$ cat config.mk
export PLATFORM = asap7
export DESIGN_NAME = vx_sfu_lane_packetizer
export DESIGN_NICKNAME = d
export VERILOG_FILES = /design/src/rtl/vx_sfu_lane_packetizer.sv
export SDC_FILE = /design/constraint.sdc
export NUM_CORES = 1
export LEC_CHECK = 0
export ABC_AREA = 0
export BUFFER_PORTS_ARGS = -buffer_cell BUFx2_ASAP7_75t_R
export CAP_MARGIN = 20
export CORE_ASPECT_RATIO = 1.75
export CORE_MARGIN = 2
export CORE_UTILIZATION = 45
export CORNER = TC
export DETAILED_ROUTE_END_ITERATION = 10
export PLACE_DENSITY_LB_ADDON = 0.3
export SLEW_MARGIN = 20
export SYNTH_ARGS = -nofsm -noshare
export SYNTH_HDL_FRONTEND = slang
export SYNTH_SLANG_ARGS = --single-unit
$ cat constraint.sdc
# times in ps, capacitances in fF
create_clock -name clk -period 723 [get_ports clk]
set_clock_uncertainty 5 [all_clocks]
set_input_delay 144.6 -clock clk [delete_from_list [all_inputs] [get_ports clk]]
set_output_delay 144.6 -clock clk [all_outputs]
set_load 0.5 [all_outputs]
$ cat src/rtl/vx_sfu_lane_packetizer.sv
// vx_sfu_lane_packetizer: splits a warp SFU request into lane-group packets, skipping empty groups
module vx_sfu_lane_packetizer #(
  parameter int NUM_THREADS = 4,
  parameter int NUM_LANES   = 2,
  parameter int DATAW       = 32,
  parameter int META_W      = 64,
  localparam int BATCH      = NUM_THREADS / NUM_LANES,
  localparam int PID_W      = BATCH > 1 ? $clog2(BATCH) : 1
) (
  input  logic                         clk,
  input  logic                         reset,
  input  logic                         in_valid,
  output logic                         in_ready,
  input  logic [NUM_THREADS-1:0]       in_tmask,
  input  logic [NUM_THREADS*DATAW-1:0] in_data,
  input  logic [META_W-1:0]            in_meta,
  output logic                         out_valid,
  input  logic                         out_ready,
  output logic [NUM_LANES-1:0]         out_tmask,
  output logic [NUM_LANES*DATAW-1:0]   out_data,
  output logic [META_W-1:0]            out_meta,
  output logic [PID_W-1:0]             out_pid,
  output logic                         out_sop,
  output logic                         out_eop,
  output logic                         busy
);
  typedef enum logic {IDLE, SEND} state_t;
  state_t                       state_q, state_d;
  logic [NUM_THREADS-1:0]       tmask_q, tmask_d;
  logic [NUM_THREADS*DATAW-1:0] data_q, data_d;
  logic [META_W-1:0]            meta_q, meta_d;
  logic [PID_W-1:0]             pid_q, pid_d, pid_in, pid_nx;
  logic                         sop_q, sop_d, eop_q, eop_d;
  logic [BATCH-1:0]             grp_in, grp_q;
  logic                         in_fire, out_fire, last_fire;
  function automatic logic [PID_W-1:0] lowest(input logic [BATCH-1:0] m);
    lowest = '0;
    for (int i = BATCH - 1; i >= 0; i--) if (m[i]) lowest = PID_W'(i);
  endfunction
  function automatic logic [BATCH-1:0] above(input logic [BATCH-1:0] m, input logic [PID_W-1:0] p);
    above = '0;
    for (int i = 0; i < BATCH; i++) above[i] = m[i] && (i > int'(p));
  endfunction
  for (genvar g = 0; g < BATCH; g++) begin : g_grp
    assign grp_in[g] = |in_tmask[g*NUM_LANES +: NUM_LANES];
    assign grp_q[g]  = |tmask_q[g*NUM_LANES +: NUM_LANES];
  end
  assign out_fire  = state_q == SEND && out_ready;
  assign last_fire = out_fire && eop_q;
  assign in_ready  = state_q == IDLE || last_fire;
  assign in_fire   = in_valid && in_ready;
  always_comb begin
    pid_in  = lowest(grp_in);
    pid_nx  = lowest(above(grp_q, pid_q));
    state_d = in_fire ? SEND : last_fire ? IDLE : state_q;
    tmask_d = in_fire ? in_tmask : tmask_q;
    data_d  = in_fire ? in_data : data_q;
    meta_d  = in_fire ? in_meta : meta_q;
    pid_d   = in_fire ? pid_in : out_fire ? pid_nx : pid_q;
    sop_d   = in_fire || (sop_q && !out_fire);
    eop_d   = in_fire ? ~|above(grp_in, pid_in) : out_fire ? ~|above(grp_q, pid_nx) : eop_q;
  end
  always_ff @(posedge clk or negedge reset) begin
    if (!reset) begin
      state_q <= IDLE;
      tmask_q <= '0;
      data_q  <= '0;
      meta_q  <= '0;
      pid_q   <= '0;
      sop_q   <= 1'b0;
      eop_q   <= 1'b0;
    end else begin
      state_q <= state_d;
      tmask_q <= tmask_d;
      data_q  <= data_d;
      meta_q  <= meta_d;
      pid_q   <= pid_d;
      sop_q   <= sop_d;
      eop_q   <= eop_d;
    end
  end
  assign out_valid = state_q == SEND;
  assign busy      = state_q == SEND;
  assign out_tmask = tmask_q[int'(pid_q)*NUM_LANES +: NUM_LANES];
  assign out_data  = data_q[int'(pid_q)*NUM_LANES*DATAW +: NUM_LANES*DATAW];
  assign out_meta  = meta_q;
  assign out_pid   = pid_q;
  assign out_sop   = sop_q;
  assign out_eop   = eop_q;
endmodule

---- After elaboration in Yosys (flattened, before gate mapping) ----
Index checks and enable logic that the tools add are counted.
word-level totals
  flip-flop bits (word level) ............. 200
  input bits .............................. 200
  output and inout bits ................... 136
  word-level logic and storage cells ...... 39
cells by class
  $lt $le $gt $ge ......................... 3
  shift operators ......................... 2
  multiplexer cells ....................... 9
  bitwise gates (word level) .............. 1
  reduce and logical (&&, ||, !) cells .... 17
operators with widths
  cell                count
  $shiftx 128x8->64   1
  $mux 1              9
  $logic_and 1x1->1   7
  $reduce_or 2->1     3
  $reduce_bool 2->1   2
  $shiftx 4x3->2      1
  $gt 1x1->1 const A  3
  $logic_not 1->1     3
  $logic_or 1x1->1    2
  $not 1->1           1

---- Logic depth before layout (Yosys ltp) ----
Gate-level depths: netlist (run 1).
  word-level depth ........................ 8
  depth in mapped cells ................... 7
  mapped depth without buffers ............ 4

---- Least setup slack after synthesis (run 1) ----
Ideal clock, no wire load.
  path type ............................... in2out
  from .................................... input port out_ready
  to ...................................... output port in_ready
  data arrival time ....................... 240.3 ps
  required time ........................... 573.4 ps
  path slack .............................. 333.1 ps
  stages .................................. 4
  buffers on the path ..................... 3
  cell sequence ........................... AO21x2 > BUFx6f > BUFx12f > BUFx3
on the way
  word-level cells in the longest chain between the ends .. 3
ends and longest elaborated chain
  what               RTL line  RTL
  start, declared    18        input logic out_ready,
  $logic_and 1x1->1  48        assign out_fire = state_q == SEND && out_ready;
  $logic_and 1x1->1  49        assign last_fire = out_fire && eop_q;
  $logic_or 1x1->1   50        assign in_ready = state_q == IDLE || last_fire;
  end, declared      13        output logic in_ready,
No other way between the ends.

---- Worst setup path in the final report (run 1) ----
  from .................................... register pid_q (netlist: out_pid)
  to ...................................... output port out_data[52]
on the way
  word-level cells in the longest chain between the ends .. 1
ends and longest elaborated chain
  what                    RTL line  RTL
  start, declared         32        logic [PID_W-1:0] pid_q, pid_d, pid_in, pid_nx;
  start signal, assigned  77        pid_q <= pid_d;
  $shiftx 128x8->64       85        assign out_data = data_q[int'(pid_q)*NUM_LANES*DATAW +: NUM_LANES*DATAW];
  end, declared           20        output logic [NUM_LANES*DATAW-1:0] out_data,
No other way between the ends.

==> results of run 1 <==
-- final cells by class --
type                            count  share of cell area (%)
Inverter                          135                    3.25
Clock inverter                     15                    1.33
Tap cell                          170                    2.72
Multi-Input combinational cell    539                    27.6
Timing Repair Buffer              354                    15.9
Clock buffer                       17                    2.91
Sequential cell                   200                    41.5
Tie cell                          200                    4.79
-- cells in the final DEF, fill, tap and decap left out, drive strengths merged --
cell / n
OAI21: 1
OA211: 1
NAND2: 67
OA21: 66
BUF: 371
AOI22: 1
CKINVDC: 4
NOR2: 1
INV: 146
AOI21: 68
AOI221: 1
OR2: 1
AO221: 1
DFFASRHQN: 200
TIEHI: 200
AND2: 3
AO21: 197
AND3: 131
-- worst paths after layout --
| kind | from | slack (ps) | to | cells past startpoint |
|---|---|---|---|---|
| max | out_pid$_DFFE_PN0P_ | 249 | out_data[52] | 4 |
| min | out_sop$_DFF_PN0_ | 53 | out_sop$_DFF_PN0_ | 1 |
| max reg2reg | out_eop$_DFFE_PN0P_ | 356 | out_meta[58]$_DFFE_PN0P_ | 7 |
| min reg2reg | out_sop$_DFF_PN0_ | 53 | out_sop$_DFF_PN0_ | 1 |
| max in group asynchronous | reset | 486 | data_q[127]$_DFFE_PN0P_ | 2 |
| min in group asynchronous | reset | 67 | out_meta[8]$_DFFE_PN0P_ | 1 |
-- power by group --
| part | switching [mW] | total, mW | leakage (nW) | internal, mW |
|---|---|---|---|---|
| Combinational | 0.290 | 0.620 | 73.5 | 0.330 |
| Clock | 0.148 | 0.318 | 10.5 | 0.170 |
| Sequential | 0.0594 | 0.517 | 34.2 | 0.457 |
-- routing by layer --
layer,vias up,routed length [um]
M2,5809,1290
M3,857,1580
M5,0,277
M4,179,588
M1,3917,-
M7,-,0
M6,0,0
-- state kept, by name, indices dropped and copies added, names as in the netlist --
name and cells:
data_q 128, out_meta 64, tmask_q 4, busy 1, out_eop 1, out_pid 1, out_sop 1
-- logic make-up (layout without fill, tap and decap cells) --
family	Yosys count	after routing	share of synthesized area, %
AOI/OAI and AO/OA	336	336	23.5
buffers and inverters	216	521	9.00
DFF	200	200	54.6
and+or+nand+nor	203	203	12.8
other	1	200	0.0315
-- per-stage QoR --
step | util [%] | hold slack, ps | setup slack, ps | total power, mW
after floorplan | - | 50.1 | 333 | 0.933
after global placement | 56.7 | 52.1 | 259 | 1.12
after detailed placement | 56.9 | 52.8 | 248 | 1.13
after CTS | 59.4 | 52.5 | 209 | 1.45
after global routing | 60.4 | 53.8 | 241 | 1.51
final | 60.4 | 52.8 | 249 | 1.45
==> out/summary.txt, run 1 <==
die area - 470 um^2
Max Cap Viol - 0
Crit-path slowest cell - BUFx3
io pins - 336
gpl congestion - 0.561
Max Slew Vio Count - 0
synth warn - 1
mean routed wirelength per cell - 2.29 um
1st-pass router iterations - 3
first-pass GRT wire length - 5570 um
CP Launch Type - flip-flop
Leakage - 118 nW
Setup Fix Bufs, Post-CTS - 0
Total Routed Length - 3730 um
cts bufs inserted - 17
Inserted Diodes - 0
# setup viols final - 0
Critical Path End Type - output pin
Synth Flop Type - DFFASRHQNx1
# resized after CTS - 0
Mapped Cells - 956
Detailed Route Iter0 Violations - 363
FF/Latch Area - 75.8 um^2
synth top area cells - DFFASRHQNx1, AO21x1, AND3x1
Worst-Margin Slew - 230 ps
Buffers on Ports - 335
Largest delay share family, worst path - buffers and inverters
Skew-Pair Late Insertion Delay - 82 ps
global route hottest layer - M2
number of global-route vias before repair - 9719
Crit Path Class - flip-flop to output pin
status - complete, no violations
vias - 10762
DR DRC count - 0
DIE WIDTH - 17.3 um
post-route ant nets - 0
via density per instance - 6.60
Area after DPL - 172 um^2
cell area power density - 7970 nW/um^2
Seq cells post-synth - 200
post-route setup TNS - 0 ps
register area share after synthesis - 54.6%
M3 Resource Use GR - 16.2%
Fillers - 1567
area grow syn2layout - 31.6%
grt total ovfl - 0
post-route insts no fill - 1630
fin nets - 1647
Final Critical Period - 474 ps
peak fanout along the critical path - 57
TritonCTS Sinks - 200
Syn Area/Cell - 0.145 um^2
multi-input logic area - 50.4 um^2
WP data arrival - 324 ps
core outline area - 302 um^2
Worst EP required - 573 ps
largest net degree at the start of global routing - 131
fin crit share - 65.6%
final hold violation count - 0
RSZ-0062 raised after global routing - false
CTS tree - done
fraction of registers with async set/reset - 100%
fraction of layout cells with a size suffix above 1 - 31.4%
number of cell rows - 85
CTS H-Tree Depth - 4
worst ir drop on vdd - 2.38 mV
CP bufs+invs - 2
most common cell in the netlist - DFFASRHQNx1
# placed instances - 1591
Clock transition at path regs - 16 ps
mapped cell area - 139 um^2
Die H - 27.2 um
initial core utilization - 45.9%
relative slew slack - 28.2%
Post-synth top cells - DFFASRHQNx1, AO21x1, INVx1, AND3x1, AOI21x1
CP Cell Sequence - BUFx3 -> NAND2x1 -> OA21x2 -> BUFx2
post-synth top area cell - DFFASRHQNx1
Clock Tree Buf Depth - 2
Non-Filler Cell Area, Final - 183 um^2
Total Routing Usage GR - 9.36%
Synth top area share - 54.6%
DP HPWL - 2690 um
M2 global-route usage - 20.0%
Distinct cells, synth - 25
M4 Use GR - 5.76%
Peak Freq - 2110 MHz
CP peak stage delay - 61 ps
Worst Hold Class - flip-flop to flip-flop
hold bufs inserted after CTS - 0
clock root buffer - BUFx8
No activity file was read; power rests on OpenSTA's default activity.
==> inputs of run 2 (changes only) <==
==> constraint.sdc (replaced) <==
# times in ps, capacitances in fF
create_clock -name clk -period 400 [get_ports clk]
set_clock_uncertainty 5 [all_clocks]
set_input_delay 80 -clock clk [delete_from_list [all_inputs] [get_ports clk]]
set_output_delay 80 -clock clk [all_outputs]
set_load 0.5 [all_outputs]
==> run 2 against run 1 <==
Compared with the run above: core utilization shrank 0.23 points; sequential share of layout area grew 0.16 points; routed wire length decreased by 0.48%; cell count is essentially flat; sequential power is 81% higher; non-clock buffer count up 1; total power rose by 79%; global-route usage about the same; highest routed layer unchanged.
==> out/summary.txt, run 2 (synthesis gave the netlist of run 1 again) <==
status - complete, no violations
Die H - 27.2 um (unchanged)
number of global-route vias before repair - 9635 (-0.86%)
RSZ-0062 raised after global routing - false
global route hottest layer - M2
Detailed Route Iter0 Violations - 272 (-25%)
via density per instance - 6.54 (-0.92%)
Worst EP required - 315 ps (-258 ps)
die area - 470 um^2 (unchanged)
Worst-Margin Slew - 228 ps (-1.64 ps)
Area after DPL - 173 um^2 (+0.41%)
Clock Tree Buf Depth - 2 (unchanged)
post-route insts no fill - 1631 (+0.061%)
post-route setup TNS - 0 ps (unchanged)
CP Launch Type - flip-flop
1st-pass router iterations - 4 (+1)
CP Cell Sequence - BUFx6f -> NAND2x1 -> OA21x2 -> BUFx2
Worst Hold Class - input pin to asynchronous set/reset pin
final hold violation count - 0 (unchanged)
Skew-Pair Late Insertion Delay - 80 ps (-2 ps)
DIE WIDTH - 17.3 um (unchanged)
Crit Path Class - flip-flop to output pin
fin nets - 1648 (+0.061%)
mean routed wirelength per cell - 2.28 um (-0.54%)
most frequent cells in the layout - BUFx2, DFFASRHQNx1, TIEHIx1
initial core utilization - 45.9% (unchanged)
fin crit share - 96.3%
Total Routed Length - 3710 um (-0.48%)
multi-input logic area - 50.4 um^2 (unchanged)
cts bufs inserted - 17 (unchanged)
Fillers - 1595 (+1.8%)
first-pass GRT wire length - 5580 um (+0.11%)
grt total ovfl - 0 (unchanged)
TritonCTS Sinks - 200 (unchanged)
clock root buffer - BUFx8
# setup viols final - 0 (unchanged)
io pins - 336 (unchanged)
Non-Filler Cell Area, Final - 182 um^2 (-0.38%)
Final Critical Period - 385 ps
FF/Latch Area - 75.8 um^2 (unchanged)
number of flip-flops in the largest register - 128 (unchanged)
DP HPWL - 2730 um (+1.7%)
Reg with most FFs - data_q
total power - 2.61 mW (+79%)
Total Routing Usage GR - 9.33% (-0.025 points)
Max Slew Vio Count - 0 (unchanged)
CTS H-Tree Depth - 4 (unchanged)
Peak Freq - 2600 MHz
Inserted Diodes - 0 (unchanged)
M2 global-route usage - 19.2% (-0.83 points)
post-route ant nets - 0 (unchanged)
peak fanout along the critical path - 70 (+23%)
cell area power density - 14300 nW/um^2 (+80%)
WP data arrival - 300 ps (-24 ps)
Setup Fix Bufs, Post-CTS - 0 (unchanged)
Buffers on Ports - 335 (unchanged)
fraction of layout cells with a size suffix above 1 - 31.6% (+0.12 points)
M3 Resource Use GR - 16.7% (+0.48 points)
CTS tree - done
relative slew slack - 28.7% (+0.51 points)
commonest non-fill, non-tap cell in the layout - BUFx2
DR DRC count - 0 (unchanged)
M4 Use GR - 6.30% (+0.54 points)
Clock transition at path regs - 16 ps (about the same)
largest net degree at the start of global routing - 122 (-6.9%)
core outline area - 302 um^2 (unchanged)
CP peak stage delay - 68 ps (+7 ps)
Crit-path slowest cell - DFFASRHQNx1
Leakage - 115 nW (-2.5%)
vias - 10670 (-0.85%)
area grow syn2layout - 31.1%
Critical Path End Type - output pin
gpl congestion - 0.568 (+1.1%)
number of cell rows - 85 (unchanged)
worst ir drop on vdd - 4.49 mV (+89%)
# placed instances - 1597 (+0.38%)
Max Cap Viol - 0 (unchanged)
-- run 2: final cells by class --
class | instances | area share (%)
multi-input combinational | 539 | 27.7
tap | 170 | 2.73
clock inverter | 13 | 1.61
tie | 200 | 4.81
clock buffer | 19 | 3.14
timing repair buffer | 355 | 15.0
sequential | 200 | 41.7
inverter | 135 | 3.27
-- run 2: worst max-delay path, delay by kind of cell (launching register included) --
kind	cells	cell delay, ps
AO/OA/AOI/OAI	1	26
flip-flops	1	68
AND/OR/NAND/NOR	1	34
buffers and inverters	2	69
-- run 2: layer usage --
metal  vias to the layer above  routed length, um  part of all wire [%]
M7                           -                  0                     0
M6                           0                  0                     0
M5                           0                253                   6.8
M4                         168                558                    15
M3                         793               1610                    43
M2                        5790               1290                    35
M1                        3919                  -                     -
-- run 2: stage by stage --
stage                     hold slack, ps  setup WS, ps  utilization (%)
after floorplan                     50.1           126                -
after global placement              52.1          73.8             57.1
after detailed placement            52.3          71.3             57.1
after CTS                           3.70          3.41             60.0
after global routing                4.74          8.16             60.1
final                               7.89          14.7             60.1
-- run 2: what timing repair did --
action	in CTS	in global routing
hold buffers	0	1
gates resized for setup	0	1
endpoints found under the setup margin	0	1
hold endpoints to repair	0	13
-- run 2: worst paths after layout --
check	startpoint	end	slack, ps	cells past startpoint
worst max register to register	out_eop$_DFFE_PN0P_	out_meta[38]$_DFFE_PN0P_	78	5
min in group clk	in_data[24]	data_q[24]$_DFFE_PN0P_	13	2
worst min register to register	out_sop$_DFF_PN0_	out_sop$_DFF_PN0_	52	1
max in group asynchronous	reset	data_q[85]$_DFFE_PN0P_	241	4
worst max-delay path	out_pid$_DFFE_PN0P_	out_data[28]	15	4
worst min-delay path	reset	data_q[109]$_DFFE_PN0P_	8	2
-- run 2: power by group --
part | switching [mW] | total, mW | internal (mW)
clock | 0.266 | 0.592 | 0.327
combinational | 0.518 | 1.08 | 0.565
sequential | 0.108 | 0.934 | 0.826
total | 0.892 | 2.61 | 1.72
==> inputs of run 3 (changes only) <==
==> constraint.sdc (replaced) <==
# times in ps, capacitances in fF
create_clock -name clk -period 500 [get_ports clk]
set_clock_uncertainty 5 [all_clocks]
set_input_delay 100 -clock clk [delete_from_list [all_inputs] [get_ports clk]]
set_output_delay 100 -clock clk [all_outputs]
set_load 0.5 [all_outputs]
==> run 3 against run 2 <==
Compared with the run above: hold slack better by 23 ps; final area down 1.1%; total power down 21%; setup slack better by 47 ps; global-route usage about the same; first-iteration DRC count down 1.1%; cell count down 0.37%; critical endpoint is now out_data[42]; largest power group unchanged.
==> out/summary.txt, run 3 (synthesis gave the netlist of run 1 again) <==
TritonCTS Sinks - 200 (unchanged)
Worst Hold Class - input pin to asynchronous set/reset pin
status - complete, no violations
Setup Fix Bufs, Post-CTS - 0 (unchanged)
area grow syn2layout - 29.7%
largest net degree at the start of global routing - 150 (+23%)
number of flip-flops in the largest register - 128 (unchanged)
DIE WIDTH - 17.3 um (unchanged)
dpl ws - 141 ps (+69.4 ps)
Peak Freq - 2280 MHz
Crit-path slowest cell - DFFASRHQNx1
Worst-Margin Slew - 285 ps (+56.6 ps)
die area - 470 um^2 (unchanged)
DP HPWL - 2680 um (-1.9%)
cts bufs inserted - 17 (unchanged)
number of cell rows - 85 (unchanged)
CTS H-Tree Depth - 4 (unchanged)
Skew-Pair Late Insertion Delay - 80 ps (about the same)
clock root buffer - BUFx8
# resized after CTS - 0 (unchanged)
CP bufs+invs - 2 (unchanged)
Crit Path Class - flip-flop to output pin
Largest delay share family, worst path - flip-flops
Fillers - 1628 (+2.1%)
final hold violation count - 0 (unchanged)
multi-input logic area - 50.4 um^2 (unchanged)
Max Cap Viol - 0 (unchanged)
Total Routed Length - 3700 um (-0.35%)
most frequent cells in the layout - BUFx2, DFFASRHQNx1, TIEHIx1
internal power - 1.37 mW (-20%)
Worst EP required - 395 ps (+80 ps)
R2R cell count - 5 (unchanged)
Max Slew Vio Count - 0 (unchanged)
gpl congestion - 0.572 (+0.85%)
hold bufs inserted after CTS - 0 (unchanged)
Clock transition at path regs - 16 ps (about the same)
FF/Latch Area - 75.8 um^2 (unchanged)
final worst slack - 61.5 ps (+46.8 ps)
post-route ant nets - 0 (unchanged)
worst r2r src - out_eop$_DFFE_PN0P_
sw frac - 33.7% (-0.43 points)
worst ir drop on vdd - 3.76 mV (-16%)
switching power - 697 uW (-22%)
fin crit share - 87.7%
fraction of layout cells with a size suffix above 1 - 31.2% (-0.35 points)
M4 Routed Length - 573 um (+2.7%)
RSZ-0062 raised after global routing - false
Total Routing Usage GR - 9.31% (-0.021 points)
clock network fraction of total power - 21.8% (-0.9 points)
Buffers on Ports - 335 (unchanged)
1st-pass router iterations - 4 (unchanged)
Leakage - 114 nW (-1.0%)
fin nets - 1643 (-0.30%)
grt total ovfl - 0 (unchanged)
commonest non-fill, non-tap cell in the layout - BUFx2
post-route setup TNS - 0 ps (unchanged)
via density per instance - 6.58 (+0.64%)
Inserted Diodes - 0 (unchanged)
DR DRC count - 0 (unchanged)
core outline area - 302 um^2 (unchanged)
peak fanout along the critical path - 67 (-4.3%)
CP Launch Type - flip-flop
Detailed Route Iter0 Violations - 269 (-1.1%)
WL M3 - 1580 um (-2.1%)
initial core utilization - 45.9% (unchanged)
WP data arrival - 333 ps (+33 ps)
Reg with most FFs - data_q
terminus of the critical flop-to-flop path - out_meta[12]$_DFFE_PN0P_
Die H - 27.2 um (unchanged)
number of global-route vias before repair - 9714 (+0.82%)
CP peak stage delay - 68 ps (about the same)
M2 wire length - 1280 um (-0.93%)
io pins - 336 (unchanged)
Clock Tree Buf Depth - 2 (unchanged)
total power - 2.07 mW (-21%)
Final Critical Period - 438 ps
Logic pwr share - 41.9% (+0.4 points)
CTS tree - done
relative slew slack - 11.0% (-18 points)
Hold Slack - 30.5 ps (+22.6 ps)
# setup viols final - 0 (unchanged)
r2r setup slk - 120 ps (+43 ps)
register share of total power - 36.2% (+0.4 points)
Critical Path End Type - output pin
first-pass GRT wire length - 5560 um (-0.25%)
vias - 10699 (+0.27%)
mean routed wirelength per cell - 2.28 um (about the same)
cell area power density - 11500 nW/um^2 (-20%)
CP Cell Sequence - BUFx6f -> NAND2x1 -> OA21x2 -> BUFx2
## run 3: cell count changes in the layout (fill, tap and decap cells not counted), moves of 2 or more
cell          previous run  this run
BUFx3                   10         5
CKINVDCx6p67             3         0
INVx3                    2         5
INVx6                    0         2
## run 3: power by group through the flow
stage / registers [mW] / logic [mW] / clock network [mW]
after floorplan: 0.748 / 0.602 / 0
after global placement: 0.756 / 0.862 / 0
after detailed placement: 0.760 / 0.866 / 0
after CTS: 0.751 / 0.871 / 0.457
after global routing: 0.758 / 0.917 / 0.471
final: 0.749 / 0.866 / 0.451
## run 3: metrics by stage
stage	cell area [um^2]	util, %	std cells
5_1_grt	180	59.5	1625
2_1_floorplan	147	-	1155
3_3_place_gp	172	57.0	1593
4_1_cts	179	59.3	1624
3_5_place_dp	172	57.0	1593
6_report	180	59.5	1625
## run 3: area by class of cell
cell class,instances,area share (%)
timing repair buffer,350,14.9
tap,170,2.76
clock inverter,12,0.851
sequential,200,42.1
inverter,135,3.30
multi-input combinational,539,28.0
clock buffer,19,3.16
tie,200,4.86
## run 3: how the worst max path moves through the flow
stage | startpoint | endpoint | slack [ps] | cells past startpoint
finish | out_pid$_DFFE_PN0P_ | out_data[42] | 62 | 4
global route | out_pid$_DFFE_PN0P_ | out_data[42] | 60 | 4
CTS | out_pid$_DFFE_PN0P_ | out_data[61] | 85 | 4
detailed placement | out_ready | data_q[46]$_DFFE_PN0P_ | 141 | 5
global placement | out_ready | out_eop$_DFFE_PN0P_ | 144 | 5
floorplan | out_ready | in_ready | 199 | 4
## run 3: routing by layer
| metal | up-vias | track usage (%) |
|---|---|---|
| M6 | 0 | 0 |
| M5 | 2 | 4.45 |
| M2 | 5773 | 19.8 |
| M3 | 830 | 16.3 |
| M7 | - | 0 |
| M1 | 3908 | - |
| M4 | 186 | 5.81 |
## run 3: worst reg2reg max path, stage delays in order (launching register included)
cell and delay, ps:
DFFASRHQNx1 71, INVx3 18, AO21x2 56, BUFx10 52, AND3x1 137, AO21x1 18
